This run uses the IHP SG13G2 PDK with a modified .lib file. The gates' delay, capacitance and power values were changed, so the results differ from those of the original IHP SG13G2. The other PDK files (.lef, .gds, wire RC) are unchanged.

File: src/rtl/hazard_stall_ctrl.sv
// Decode-stage hazard unit: Tuse/Tnew register-hazard stall plus mult/div busy stall.
// Optional stall counter built only when HAZARD_STALL_PERF_EN is defined.
module hazard_stall_ctrl #(
  parameter int unsigned MULT_CYC = 5,
  parameter int unsigned DIV_CYC  = 10,
  parameter int unsigned CNT_W    = 4
) (
  input  logic        clk,
  input  logic        reset,
  input  logic        d_valid,
  input  logic [4:0]  d_rs,
  input  logic [4:0]  d_rt,
  input  logic [1:0]  d_tuse_rs,
  input  logic [1:0]  d_tuse_rt,
  input  logic [4:0]  d_dst,
  input  logic [1:0]  d_tnew,
  input  logic        d_md_start,
  input  logic        d_md_div,
  input  logic        d_md_use,
  output logic        stall,
  output logic        pc_we,
  output logic        if_id_we,
  output logic        id_ex_we,
  output logic        id_ex_clr,
  output logic [31:0] perf_stall_cnt
);

  logic [4:0]       e_dst, m_dst;
  logic [1:0]       e_tnew, m_tnew;
  logic [CNT_W-1:0] md_cnt;

  logic hit_rs_e, hit_rt_e, hit_rs_m, hit_rt_m, md_stall;

  always_comb begin
    hit_rs_e = (d_rs != 5'd0) && (d_rs == e_dst) && (d_tuse_rs < e_tnew);
    hit_rt_e = (d_rt != 5'd0) && (d_rt == e_dst) && (d_tuse_rt < e_tnew);
    hit_rs_m = (d_rs != 5'd0) && (d_rs == m_dst) && (d_tuse_rs < m_tnew);
    hit_rt_m = (d_rt != 5'd0) && (d_rt == m_dst) && (d_tuse_rt < m_tnew);
    md_stall = d_md_use && (md_cnt != '0);
    stall    = d_valid && !reset &&
               (hit_rs_e || hit_rt_e || hit_rs_m || hit_rt_m || md_stall);
  end

  assign pc_we     = ~stall;
  assign if_id_we  = ~stall;
  assign id_ex_we  = 1'b1;
  assign id_ex_clr = stall;

  // Shadow pipeline: a stalled or empty D slot enters E as a bubble.
  always_ff @(posedge clk) begin
    if (reset) begin
      e_dst  <= '0;
      e_tnew <= '0;
      m_dst  <= '0;
      m_tnew <= '0;
    end else begin
      m_dst  <= e_dst;
      m_tnew <= (e_tnew == 2'd0) ? 2'd0 : e_tnew - 2'd1;
      if (stall || !d_valid) begin
        e_dst  <= '0;
        e_tnew <= '0;
      end else begin
        e_dst  <= d_dst;
        e_tnew <= d_tnew;
      end
    end
  end

  always_ff @(posedge clk) begin
    if (reset)
      md_cnt <= '0;
    else if (d_valid && d_md_start && !stall)
      md_cnt <= d_md_div ? CNT_W'(DIV_CYC) : CNT_W'(MULT_CYC);
    else if (md_cnt != '0)
      md_cnt <= md_cnt - 1'b1;
  end

`ifdef HAZARD_STALL_PERF_EN
  logic [31:0] perf_cnt;

  always_ff @(posedge clk) begin
    if (reset)
      perf_cnt <= '0;
    else if (stall)
      perf_cnt <= perf_cnt + 32'd1;
  end

  assign perf_stall_cnt = perf_cnt;
`else
  assign perf_stall_cnt = '0;
`endif

endmodule

File: config.mk
export PLATFORM = ihp-sg13g2
export DESIGN_NAME = hazard_stall_ctrl
export DESIGN_NICKNAME = d
export VERILOG_FILES = /design/src/rtl/hazard_stall_ctrl.sv
export SDC_FILE = /design/constraint.sdc
export NUM_CORES = 1
export LEC_CHECK = 0
export BUFFER_PORTS_ARGS = -buffer_cell sg13g2_buf_2
export CAP_MARGIN = 20
export CORE_ASPECT_RATIO = 1.4
export CORE_MARGIN = 30
export CORE_UTILIZATION = 34
export DETAILED_ROUTE_END_ITERATION = 8
export LIB_FILES = /design/modified/sg13g2_stdcell_typ_1p20V_25C.lib
export PLACE_DENSITY_LB_ADDON = 0.12
export SLEW_MARGIN = 30
export SYNTH_ARGS = -nofsm -noshare
export SYNTH_HDL_FRONTEND = slang
export SYNTH_SLANG_ARGS = --single-unit
File: constraint.sdc
create_clock -name clk -period 2.2 [get_ports clk]
set_input_delay 0.11 -clock clk [delete_from_list [all_inputs] [get_ports clk]]
set_output_delay 0.11 -clock clk [all_outputs]
set_load 0.05 [all_outputs]
File: ihp-sg13g2_excerpts/config.mk
# Excerpt of ihp-sg13g2/config.mk
# The design's config.mk overrides what is set with ?=.
export DONT_USE_CELLS += \
sg13g2_lgcp_1 \
sg13g2_sighold \
sg13g2_slgcp_1 \
sg13g2_dfrbp_2
export IO_PLACER_V ?= Metal2
export IO_PLACER_H ?= Metal3
export CORE_MARGIN ?= 17.5
export PLACE_DENSITY ?= 0.65
export MIN_ROUTING_LAYER    ?= Metal2
export MAX_ROUTING_LAYER    ?= Metal5
File: ihp-sg13g2_excerpts/tech.lef
# Excerpt of ihp-sg13g2/lef/sg13g2_tech.lef
LAYER Metal2
  TYPE ROUTING ;
  DIRECTION VERTICAL ;
  PITCH 0.48 ;
  WIDTH 0.20 ;
END Metal2
LAYER Metal3
  TYPE ROUTING ;
  DIRECTION HORIZONTAL ;
  PITCH 0.42 ;
  WIDTH 0.20 ;
END Metal3
LAYER Metal4
  TYPE ROUTING ;
  DIRECTION VERTICAL ;
  PITCH 0.48 ;
  WIDTH 0.20 ;
END Metal4
LAYER Metal5
  TYPE ROUTING ;
  DIRECTION HORIZONTAL ;
  PITCH 0.42 ;
  WIDTH 0.20 ;
END Metal5
# Excerpt of ihp-sg13g2/lef/sg13g2_stdcell.lef
SITE CoreSite
  CLASS CORE ;
  SIZE 0.48 BY 3.78 ;
END CoreSite
File: ihp-sg13g2_excerpts/setRC.tcl
# Excerpt of ihp-sg13g2/setRC.tcl
# kohm/um and pF/um, for estimates until the routed wires are extracted.
set_layer_rc -layer Metal2 -resistance 2.53519E-03 -capacitance 1.69121E-04
set_layer_rc -layer Metal3 -resistance 1.54329E-03 -capacitance 1.82832E-04
set_layer_rc -layer Metal4 -resistance 6.31424E-04 -capacitance 1.66454E-04
set_layer_rc -layer Metal5 -resistance 6.84051E-04 -capacitance 8.57431E-05
set_wire_rc -signal -resistance 2.07259E-03 -capacitance 1.73072E-04
set_wire_rc -clock -resistance 2.48603E-03 -capacitance 1.44812E-04
File: ihp-sg13g2_excerpts/modified/cells.lib
/* Modified .lib (not the original IHP SG13G2 values) */
/* Excerpt of the modified library that the flow read. Cells: for some kinds of gate, the type with
   the most instances after synthesis. Some cells of the worst setup path after layout are included.
   Delay tables are given for some arcs of that path, cut to the rows and columns near its slews and
   loads. Of an arc's conditions, only those that set its delay on the path are kept. The other
   tables are samples, cut to their first index points. Everything else is left out. */
/* /design/modified/sg13g2_stdcell_typ_1p20V_25C.lib (modified) */
library (sg13g2_stdcell_typ_1p20V_25C) {
  delay_model : table_lookup;
  capacitive_load_unit (1,pf);
  leakage_power_unit : "1pW";
  time_unit : "1ns";
  voltage_unit : "1V";
  input_threshold_pct_fall : 50;
  input_threshold_pct_rise : 50;
  nom_voltage : 1.2;
  output_threshold_pct_fall : 50;
  output_threshold_pct_rise : 50;
  slew_lower_threshold_pct_fall : 20;
  slew_lower_threshold_pct_rise : 20;
  slew_upper_threshold_pct_fall : 80;
  slew_upper_threshold_pct_rise : 80;
  power_lut_template (POWER_7x7ds1) {
    variable_1 : input_transition_time;
    variable_2 : total_output_net_capacitance;
  }
  lu_table_template (TIMING_DELAY_7x7ds1) {
    variable_1 : input_net_transition;
    variable_2 : total_output_net_capacitance;
  }
  power_lut_template (passive_POWER_7x1ds1) {
    variable_1 : input_transition_time;
  }
  cell (sg13g2_a221oi_1) {
    area : 14.5152;
    cell_leakage_power : 134.178;
    pin (Y) {
      direction : "output";
      function : "!((A1*A2)+(B1*B2)+C1)";
      max_capacitance : 0.3;
      timing () {
        related_pin : "A2";
        timing_sense : negative_unate;
        timing_type : combinational;
        when : "(A1 * B1 * !B2 * !C1)";
        cell_rise (TIMING_DELAY_7x7ds1) {
          index_1 ("0.0186, 0.0966, 0.174");
          index_2 ("0.001, 0.0234, 0.039");
          values ( \
            "0.124552, 0.334193, 0.478284", \
            "0.156332, 0.367293, 0.511602", \
            "0.177922, 0.391883, 0.536422" \
          );
        }
      }
    }
    pin (A1) {
      direction : "input";
      capacitance : 0.00350053;
    }
    pin (A2) {
      direction : "input";
      capacitance : 0.00354291;
    }
    pin (B1) {
      direction : "input";
      capacitance : 0.00345095;
    }
    pin (B2) {
      direction : "input";
      capacitance : 0.0035643;
    }
    pin (C1) {
      direction : "input";
      capacitance : 0.00336996;
    }
  }
  cell (sg13g2_and2_1) {
    area : 9.072;
    cell_leakage_power : 144.491;
    pin (X) {
      direction : "output";
      function : "(A*B)";
      max_capacitance : 0.3;
      timing () {
        related_pin : "A";
        timing_sense : positive_unate;
        timing_type : combinational;
        cell_rise (TIMING_DELAY_7x7ds1) {
          index_1 ("0.0186, 0.0966, 0.174");
          index_2 ("0.001, 0.0234");
          values ( \
            "0.106739, 0.217482", \
            "0.158564, 0.270874", \
            "0.192574, 0.306214" \
          );
        }
      }
    }
    pin (A) {
      direction : "input";
      capacitance : 0.00233916;
    }
    pin (B) {
      direction : "input";
      capacitance : 0.00233323;
    }
  }
  cell (sg13g2_buf_1) {
    area : 7.2576;
    cell_leakage_power : 102.595;
    pin (X) {
      direction : "output";
      function : "A";
      max_capacitance : 0.3;
      internal_power () {
        related_pin : "A";
        rise_power (POWER_7x7ds1) {
          index_1 ("0.0186, 0.0966");
          index_2 ("0.001, 0.0234, 0.039");
          values ( \
            "0.00782876, 0.00839046, 0.00837603", \
            "0.00745698, 0.00791738, 0.0080226" \
          );
        }
      }
    }
    pin (A) {
      direction : "input";
      capacitance : 0.00237656;
    }
  }
  cell (sg13g2_buf_2) {
    area : 9.072;
    pin (X) {
      direction : "output";
      function : "A";
      max_capacitance : 0.6;
      timing () {
        related_pin : "A";
        timing_sense : positive_unate;
        timing_type : combinational;
        cell_fall (TIMING_DELAY_7x7ds1) {
          index_1 ("0.0186, 0.0966, 0.174");
          index_2 ("0.0468, 0.078");
          values ( \
            "0.209591, 0.269677", \
            "0.273855, 0.334086", \
            "0.317901, 0.378394" \
          );
        }
      }
    }
    pin (A) {
      direction : "input";
      capacitance : 0.00275022;
    }
  }
  cell (sg13g2_dfrbpq_1) {
    area : 48.9888;
    cell_leakage_power : 316.52;
    pin (Q) {
      direction : "output";
      function : "IQ";
      max_capacitance : 0.3;
      timing () {
        related_pin : "CLK";
        timing_sense : non_unate;
        timing_type : rising_edge;
        cell_fall (TIMING_DELAY_7x7ds1) {
          index_1 ("0.0186, 0.0966, 0.174");
          index_2 ("0.001, 0.0234");
          values ( \
            "0.205199, 0.278127", \
            "0.255219, 0.328314", \
            "0.288845, 0.361902" \
          );
        }
      }
    }
    pin (CLK) {
      direction : "input";
      capacitance : 0.00360058;
      internal_power () {
        rise_power (passive_POWER_7x1ds1) {
          index_1 ("0.0186, 0.0966, 0.174");
          values ( \
            "0.012041, 0.0116199, 0.0116487" \
          );
        }
      }
    }
    pin (D) {
      direction : "input";
      capacitance : 0.00184551;
    }
    pin (RESET_B) {
      direction : "input";
      capacitance : 0.00661266;
    }
    ff (IQ,IQN) {
      clear : "RESET_B'";
      clocked_on : "CLK";
      next_state : "D";
    }
  }
  cell (sg13g2_inv_1) {
    area : 5.4432;
    cell_leakage_power : 68.0435;
    pin (Y) {
      direction : "output";
      function : "!(A)";
      max_capacitance : 0.3;
      timing () {
        related_pin : "A";
        timing_sense : negative_unate;
        timing_type : combinational;
        cell_fall (TIMING_DELAY_7x7ds1) {
          index_1 ("0.0186, 0.0966");
          index_2 ("0.001, 0.0234, 0.039");
          values ( \
            "0.0226675, 0.0822489, 0.121533", \
            "0.04524, 0.134349, 0.177249" \
          );
        }
      }
    }
    pin (A) {
      direction : "input";
      capacitance : 0.00260938;
    }
  }
  cell (sg13g2_mux2_1) {
    area : 18.144;
    cell_leakage_power : 174.901;
    pin (X) {
      direction : "output";
      function : "(!S*A0)+(S*A1)";
      max_capacitance : 0.3;
      timing () {
        related_pin : "A0";
        timing_sense : positive_unate;
        timing_type : combinational;
        cell_rise (TIMING_DELAY_7x7ds1) {
          index_1 ("0.0186, 0.0966");
          index_2 ("0.001, 0.0234");
          values ( \
            "0.080873, 0.153164", \
            "0.117227, 0.189858" \
          );
        }
      }
    }
    pin (A0) {
      direction : "input";
      capacitance : 0.00261372;
    }
    pin (A1) {
      direction : "input";
      capacitance : 0.00271153;
    }
    pin (S) {
      direction : "input";
      capacitance : 0.00474729;
    }
  }
  cell (sg13g2_nand2b_1) {
    area : 9.072;
    cell_leakage_power : 135.049;
    pin (Y) {
      direction : "output";
      function : "!(!A_N*B)";
      max_capacitance : 0.3;
      timing () {
        related_pin : "A_N";
        timing_sense : positive_unate;
        timing_type : combinational;
        cell_rise (TIMING_DELAY_7x7ds1) {
          index_1 ("0.0186, 0.0966, 0.174");
          index_2 ("0.001, 0.0234, 0.039");
          values ( \
            "0.0958454, 0.216316, 0.296395", \
            "0.157212, 0.278732, 0.359155", \
            "0.195914, 0.318546, 0.398842" \
          );
        }
      }
    }
    pin (A_N) {
      direction : "input";
      capacitance : 0.00293726;
    }
    pin (B) {
      direction : "input";
      capacitance : 0.00396323;
    }
  }
  cell (sg13g2_nor2b_1) {
    area : 9.072;
    cell_leakage_power : 141.981;
    pin (Y) {
      direction : "output";
      function : "!(A+!B_N)";
      max_capacitance : 0.3;
    }
    pin (A) {
      direction : "input";
      capacitance : 0.00321583;
    }
    pin (B_N) {
      direction : "input";
      capacitance : 0.00249252;
    }
  }
  cell (sg13g2_nor3_2) {
    area : 16.3296;
    pin (Y) {
      direction : "output";
      function : "!(A+B+C)";
      max_capacitance : 0.6;
      timing () {
        related_pin : "B";
        timing_sense : negative_unate;
        timing_type : combinational;
        cell_rise (TIMING_DELAY_7x7ds1) {
          index_1 ("0.0966, 0.174");
          index_2 ("0.001, 0.0468, 0.078");
          values ( \
            "0.090136, 0.301473, 0.440643", \
            "0.104843, 0.327922, 0.467357" \
          );
        }
      }
    }
    pin (A) {
      direction : "input";
      capacitance : 0.00633566;
    }
    pin (B) {
      direction : "input";
      capacitance : 0.00632698;
    }
    pin (C) {
      direction : "input";
      capacitance : 0.00612904;
    }
  }
  cell (sg13g2_o21ai_1) {
    area : 9.072;
    cell_leakage_power : 111.443;
    pin (Y) {
      direction : "output";
      function : "!((A1+A2)*B1)";
      max_capacitance : 0.3;
      timing () {
        related_pin : "A1";
        timing_sense : negative_unate;
        timing_type : combinational;
        cell_rise (TIMING_DELAY_7x7ds1) {
          index_1 ("0.0186, 0.0966, 0.174");
          index_2 ("0.001, 0.0234");
          values ( \
            "0.119646, 0.400292", \
            "0.170673, 0.458297", \
            "0.203852, 0.507939" \
          );
        }
      }
    }
    pin (A1) {
      direction : "input";
      capacitance : 0.00313554;
    }
    pin (A2) {
      direction : "input";
      capacitance : 0.00310676;
    }
    pin (B1) {
      direction : "input";
      capacitance : 0.00298496;
    }
  }
  cell (sg13g2_or2_1) {
    area : 9.072;
    cell_leakage_power : 122.938;
    pin (X) {
      direction : "output";
      function : "(A+B)";
      max_capacitance : 0.3;
      timing () {
        related_pin : "B";
        timing_sense : positive_unate;
        timing_type : combinational;
        cell_fall (TIMING_DELAY_7x7ds1) {
          index_1 ("0.0966, 0.174");
          index_2 ("0.001, 0.0234");
          values ( \
            "0.180505, 0.28094", \
            "0.215187, 0.31794" \
          );
        }
      }
    }
    pin (A) {
      direction : "input";
      capacitance : 0.00249344;
    }
    pin (B) {
      direction : "input";
      capacitance : 0.00232009;
    }
  }
  cell (sg13g2_tiehi) {
    area : 7.2576;
    cell_leakage_power : 46.4529;
    pin (L_HI) {
      direction : "output";
      function : "1";
    }
  }
  cell (sg13g2_xor2_1) {
    area : 14.5152;
    cell_leakage_power : 160.791;
    pin (X) {
      direction : "output";
      function : "(A^B)";
      max_capacitance : 0.3;
      timing () {
        related_pin : "A";
        timing_sense : non_unate;
        timing_type : combinational;
        cell_rise (TIMING_DELAY_7x7ds1) {
          index_1 ("0.0186, 0.0966");
          index_2 ("0.001, 0.0234");
          values ( \
            "0.0610752, 0.198294", \
            "0.0908332, 0.232718" \
          );
        }
      }
      internal_power () {
        related_pin : "B";
        rise_power (POWER_7x7ds1) {
          index_1 ("0.0186, 0.0966, 0.174");
          index_2 ("0.001, 0.0234, 0.039");
          values ( \
            "0.0115034, 0.0108256, 0.0104752", \
            "0.0103753, 0.0102854, 0.010059", \
            "0.0101233, 0.0101576, 0.00999144" \
          );
        }
      }
    }
    pin (A) {
      direction : "input";
      capacitance : 0.00729649;
    }
    pin (B) {
      direction : "input";
      capacitance : 0.00652222;
    }
  }
}
(results with the modified .lib)
# Use of the excerpt's cells after synthesis
[synth_cells_by_type] cell_type="buf_1" count=36 total_area_um2=261.3
[synth_cells_by_type] cell_type="dfrbpq_1" count=18 total_area_um2=881.8
[synth_cells_by_type] cell_type="xor2_1" count=17 total_area_um2=246.8
[synth_cells_by_type] cell_type="nor2b_1" count=13 total_area_um2=117.9
[synth_cells_by_type] cell_type="nand2b_1" count=8 total_area_um2=72.6
[synth_cells_by_type] cell_type="and2_1" count=7 total_area_um2=63.5
[synth_cells_by_type] cell_type="inv_1" count=5 total_area_um2=27.2
[synth_cells_by_type] cell_type="mux2_1" count=4 total_area_um2=72.6
[synth_cells_by_type] cell_type="a221oi_1" count=4 total_area_um2=58.1
[synth_cells_by_type] cell_type="or2_1" count=4 total_area_um2=36.3
[synth_cells_by_type] cell_type="nor3_2" count=3 total_area_um2=49.0
[synth_cells_by_type] cell_type="o21ai_1" count=1 total_area_um2=9.1
[synth_cells_by_type] cell_type="tiehi" count=1 total_area_um2=7.3
[synth_cells_by_type] cell_type="other types (10)" count=30 total_area_um2=315.6
[synth_cells_by_type] cell_type="all cells" count=151 total_area_um2=2218.9

# Worst setup path after layout, arc by arc
# Extracted parasitics: loads include the wires, and delays are computed at the effective capacitance, not at the whole load.
[layout_launch] path_type="reg-to-output" launch_clk_at_ns=0.3510
[layout_arcs] cell_type="dfrbpq_1" arc="CLK->Q" edges="rise->fall" wire_delay_in_ns=0.0000 in_slew_ns=0.0760 load_pF=0.0215 cell_delay_ns=0.3087 out_arrival_ns=0.6597
[layout_arcs] cell_type="or2_1" arc="B->X" edges="fall->fall" wire_delay_in_ns=0.0003 in_slew_ns=0.0979 load_pF=0.0048 cell_delay_ns=0.1979 out_arrival_ns=0.8579
[layout_arcs] cell_type="a221oi_1" arc="A2->Y" edges="fall->rise" wire_delay_in_ns=0.0000 in_slew_ns=0.0513 load_pF=0.0084 cell_delay_ns=0.2076 out_arrival_ns=1.0656
[layout_arcs] cell_type="a22oi_1" arc="A2->Y" edges="rise->fall" wire_delay_in_ns=0.0001 in_slew_ns=0.1791 load_pF=0.0156 cell_delay_ns=0.1837 out_arrival_ns=1.2494
[layout_arcs] cell_type="nor3_2" arc="B->Y" edges="fall->rise" wire_delay_in_ns=0.0003 in_slew_ns=0.1365 load_pF=0.0115 cell_delay_ns=0.1474 out_arrival_ns=1.3970
[layout_arcs] cell_type="or3_1" arc="A->X" edges="rise->rise" wire_delay_in_ns=0.0001 in_slew_ns=0.1150 load_pF=0.0109 cell_delay_ns=0.2174 out_arrival_ns=1.6145
[layout_arcs] cell_type="inv_1" arc="A->Y" edges="rise->fall" wire_delay_in_ns=0.0001 in_slew_ns=0.0861 load_pF=0.0064 cell_delay_ns=0.0626 out_arrival_ns=1.6772
[layout_arcs] cell_type="buf_2" arc="A->X" edges="fall->fall" wire_delay_in_ns=0.0000 in_slew_ns=0.0424 load_pF=0.0556 cell_delay_ns=0.2454 out_arrival_ns=1.9226
[layout_capture] arrival_time_ns=1.9237 required_ns=2.0900 setup_slack_ns=0.1663

(results with the modified .lib)
==> flow_summary_export.csv <==
group,metric,value,unit
outcome,outcome,"complete, no violations",
setup_path,cp-start-kind,"flop",
placement,dpl.hpwl,4590,µm
final_layout,nFillCells,423,
logic_synthesis,ys_ff_latch,18,
final_layout,area_growth,26.6,%
grt,overflow,0,
drt,routed_wl,5190,µm
setup_path,critical_path.endpoint,"if_id_we",
logic_synthesis,ys_warn_count,1,
timing,finClkSkew,0.00337,ns
floorplan,dieHeight,156,µm
timing,slew_violations,0,
placement,post-place-ws,0.575,ns
placement,gp_congestion,0.501,
drt,ant_nets,0,
setup_path,timing.rr.start,"e_dst[2]",
clocking,root_buffer,"buf_4",
timing,drv_fanout,0,
setup_path,crit_chain,"or2_1 -> a221oi_1 -> a22oi_1 -> nor3_2 -> or3_1 -> inv_1 -> buf_2",
final_layout,antenna_cells,0,
clocking,cts_tree,"built",
drt,drt_iter0_drc,35,
clocking,cts_setup_buffers,0,
floorplan,die_w,128,µm
clocking,htreeDepth,2,
setup_path,cp_slowest_cell,"dfrbpq_1",
drt,drc,0,
logic_synthesis,yosysTopAreaCellShare,39.7,%
timing,finalSetupViolations,0,
final_layout,layout_common_cells,"32 x tielo, 30 x buf_2, 19 x tiehi, 18 x dfrbpq_1, 17 x xor2_1",
final_layout,nets,236,
clocking,clock_latency,0.35,ns
power,irDropWorstVdd,4.13,mV
power,p_leak,186,nW
floorplan,io_pins,64,
timing,fmax,492,MHz
drt,via_per_inst,4.43,
logic_synthesis,synth_ff_type,"dfrbpq_1",
floorplan,core,6400,µm²
grt,grt.total_usage,3.57,%
setup_path,r2r-end,"e_tnew[1]",
timing,slew_headroom,87.2,%
setup_path,cpLargestDelayFamily,"simple AND/OR/NAND/NOR gates",
logic_synthesis,netlist_area,2220,µm²
floorplan,row_count,25,
grt,grt_max_degree,9,
logic_synthesis,synthTopCellsByArea,"dfrbpq_1 40%, buf_1 12%, xor2_1 11%",
drt,first_pass_iters,4,
floorplan,num_tap_cells,0,
setup_path,critical_path_arrival,1.92,ns
drt,num_vias,926,
timing,whs,0.0463,ns
setup_path,worstSetupPathType,"flop to output port",
logic_synthesis,synth_top_cell_by_area,"dfrbpq_1",
floorplan,initial_utilization,34.7,%
setup_path,crit_fanout,4,
placement,numPortBuffers,30,
setup_path,regToRegSetupSlack,0.61,ns
final_layout,drive_gt1_share,21.5,%
timing,final_hold_viol_count,0,
timing,post-route-period-util,92.4,%
logic_synthesis,synthCells,151,
job,maxCapViolCount,0,
final_layout,fin_cells,209,
logic_synthesis,syn_avg_cell_area,14.7,µm²
final_layout,final_common_cell,"tielo",
clocking,cts-buffers-inserted,5,
placement,place_inst,195,
timing,rsz0062_at_grt,"true",
timing,tightestPinTransition,0.321,ns
setup_path,worst-path-stages,7,
setup_path,cp-end-kind,"output port",
grt,grt_pass1_vias,977,
grt,antenna_found_initial,0,
logic_synthesis,ys_types,23,
setup_path,ff2ff_path_depth,6,
power,pwr_density_cell,363,nW/µm²
setup_path,critPathBufInv,2,
timing,fin_crit,2.03,ns
setup_path,critical_path.max_stage_delay,0.31,ns
grt,grt_first_pass_wirelength,7200,µm
floorplan,die-area,20000,µm²
clocking,cts_max_path_buffers,2,
logic_synthesis,seq_area_frac_synth,39.7,%
setup_path,critPathLaunch,"e_dst[1]",
worst_hold_path,hp-class,"input port to flop",
drt,wl_per_cell,24.8,µm
clocking,clk_pin_slew,0.08,ns
timing,worst_slack,0.166,ns
setup_path,required,2.09,ns
clocking,cts.sinks,18,
==> sequential cells by signal (all words and copies together), names as in the netlist <==
register / cells
e_dst: 5
e_tnew: 2
m_dst: 5
m_tnew: 2
md_cnt: 4
==> repair_timing <==
item	CTS	global route
hold buffers	7	0
resized for setup	0	0
endpoints found under the setup margin	0	2
endpoints found under the hold margin	7	0
==> how the worst min path moves through the flow <==
stage | start | endpoint | slack, ns | cells after the start
2_1_floorplan | d_dst[0] | e_dst[0] | 0.25 | 1
3_3_place_gp | d_dst[4] | e_dst[4] | 0.36 | 2
3_5_place_dp | d_tnew[0] | e_tnew[0] | 0.36 | 2
4_1_cts | d_md_div | md_cnt[2] | 0.04 | 3
5_1_grt | d_md_div | md_cnt[2] | 0.03 | 3
6_report | d_md_div | md_cnt[2] | 0.05 | 3
==> cells in the mapped netlist, types with 4 or more instances <==
| master | n |
|---|---|
| buf_1 | 36 |
| dfrbpq_1 | 18 |
| xor2_1 | 17 |
| nor2b_1 | 13 |
| nand2b_1 | 8 |
| and2_1 | 7 |
| nor3_1 | 7 |
| inv_1 | 5 |
| nand2_1 | 5 |
| nor4_1 | 5 |
| a221oi_1 | 4 |
| mux2_1 | 4 |
| nor2_1 | 4 |
| or2_1 | 4 |
==> report_power, final <==
| part | switching (mW) | internal [mW] |
|---|---|---|
| clock | 0.0912 | 0.158 |
| combinational | 0.129 | 0.107 |
| sequential | 0.0179 | 0.517 |
| total | 0.238 | 0.782 |
==> per-stage QoR <==
stage | TNS [ns] | cell area, µm² | total power [mW] | utilization (%)
floorplan | 0 | 2570 | 0.735 | -
global placement | 0 | 2590 | 0.766 | 40.5
detailed placement | 0 | 2590 | 0.768 | 40.5
CTS | 0 | 2810 | 1.02 | 43.9
global route | -0.0132 | 2810 | 1.05 | 43.9
finish | 0 | 2810 | 1.02 | 43.9
==> tightest hold or removal path: cells and delay by family <==
kind                   cells  cell delay, ns
multiplexers               1            0.11
buffers and inverters      1            0.10
AND/OR/NAND/NOR            1            0.05
==> final cells by class <==
class                      instances  area, µm²  share of cell area (%)
clock buffer                       7        102                    3.62
inverter                           5       27.2                   0.969
multi-input combinational         90       1030                    36.8
sequential                        18        882                    31.4
tie                               51        370                    13.2
timing repair buffer              38        394                    14.0
==> metal layers <==
| layer | part of all wire [%] | global-route usage (%) | up-vias | wire [µm] |
|---|---|---|---|---|
| Metal1 | - | - | 544 | - |
| Metal2 | 61 | 10.0 | 372 | 3170 |
| Metal3 | 38 | 4.83 | 10 | 1970 |
| Metal4 | 0.81 | 0 | 0 | 42 |
| Metal5 | 0 | 0 | - | 0 |
==> kinds of logic after synthesis <==
kind of cell / after synthesis / synth area share (%)
mux: 4 / 3.27
simple gates: 62 / 28.2
buf+inv: 41 / 13.0
compound gates: 7 / 4.00
other cells: 2 / 0.654
flops: 18 / 39.7
xor+xnor: 17 / 11.1
(Power assumes the default switching activity.)
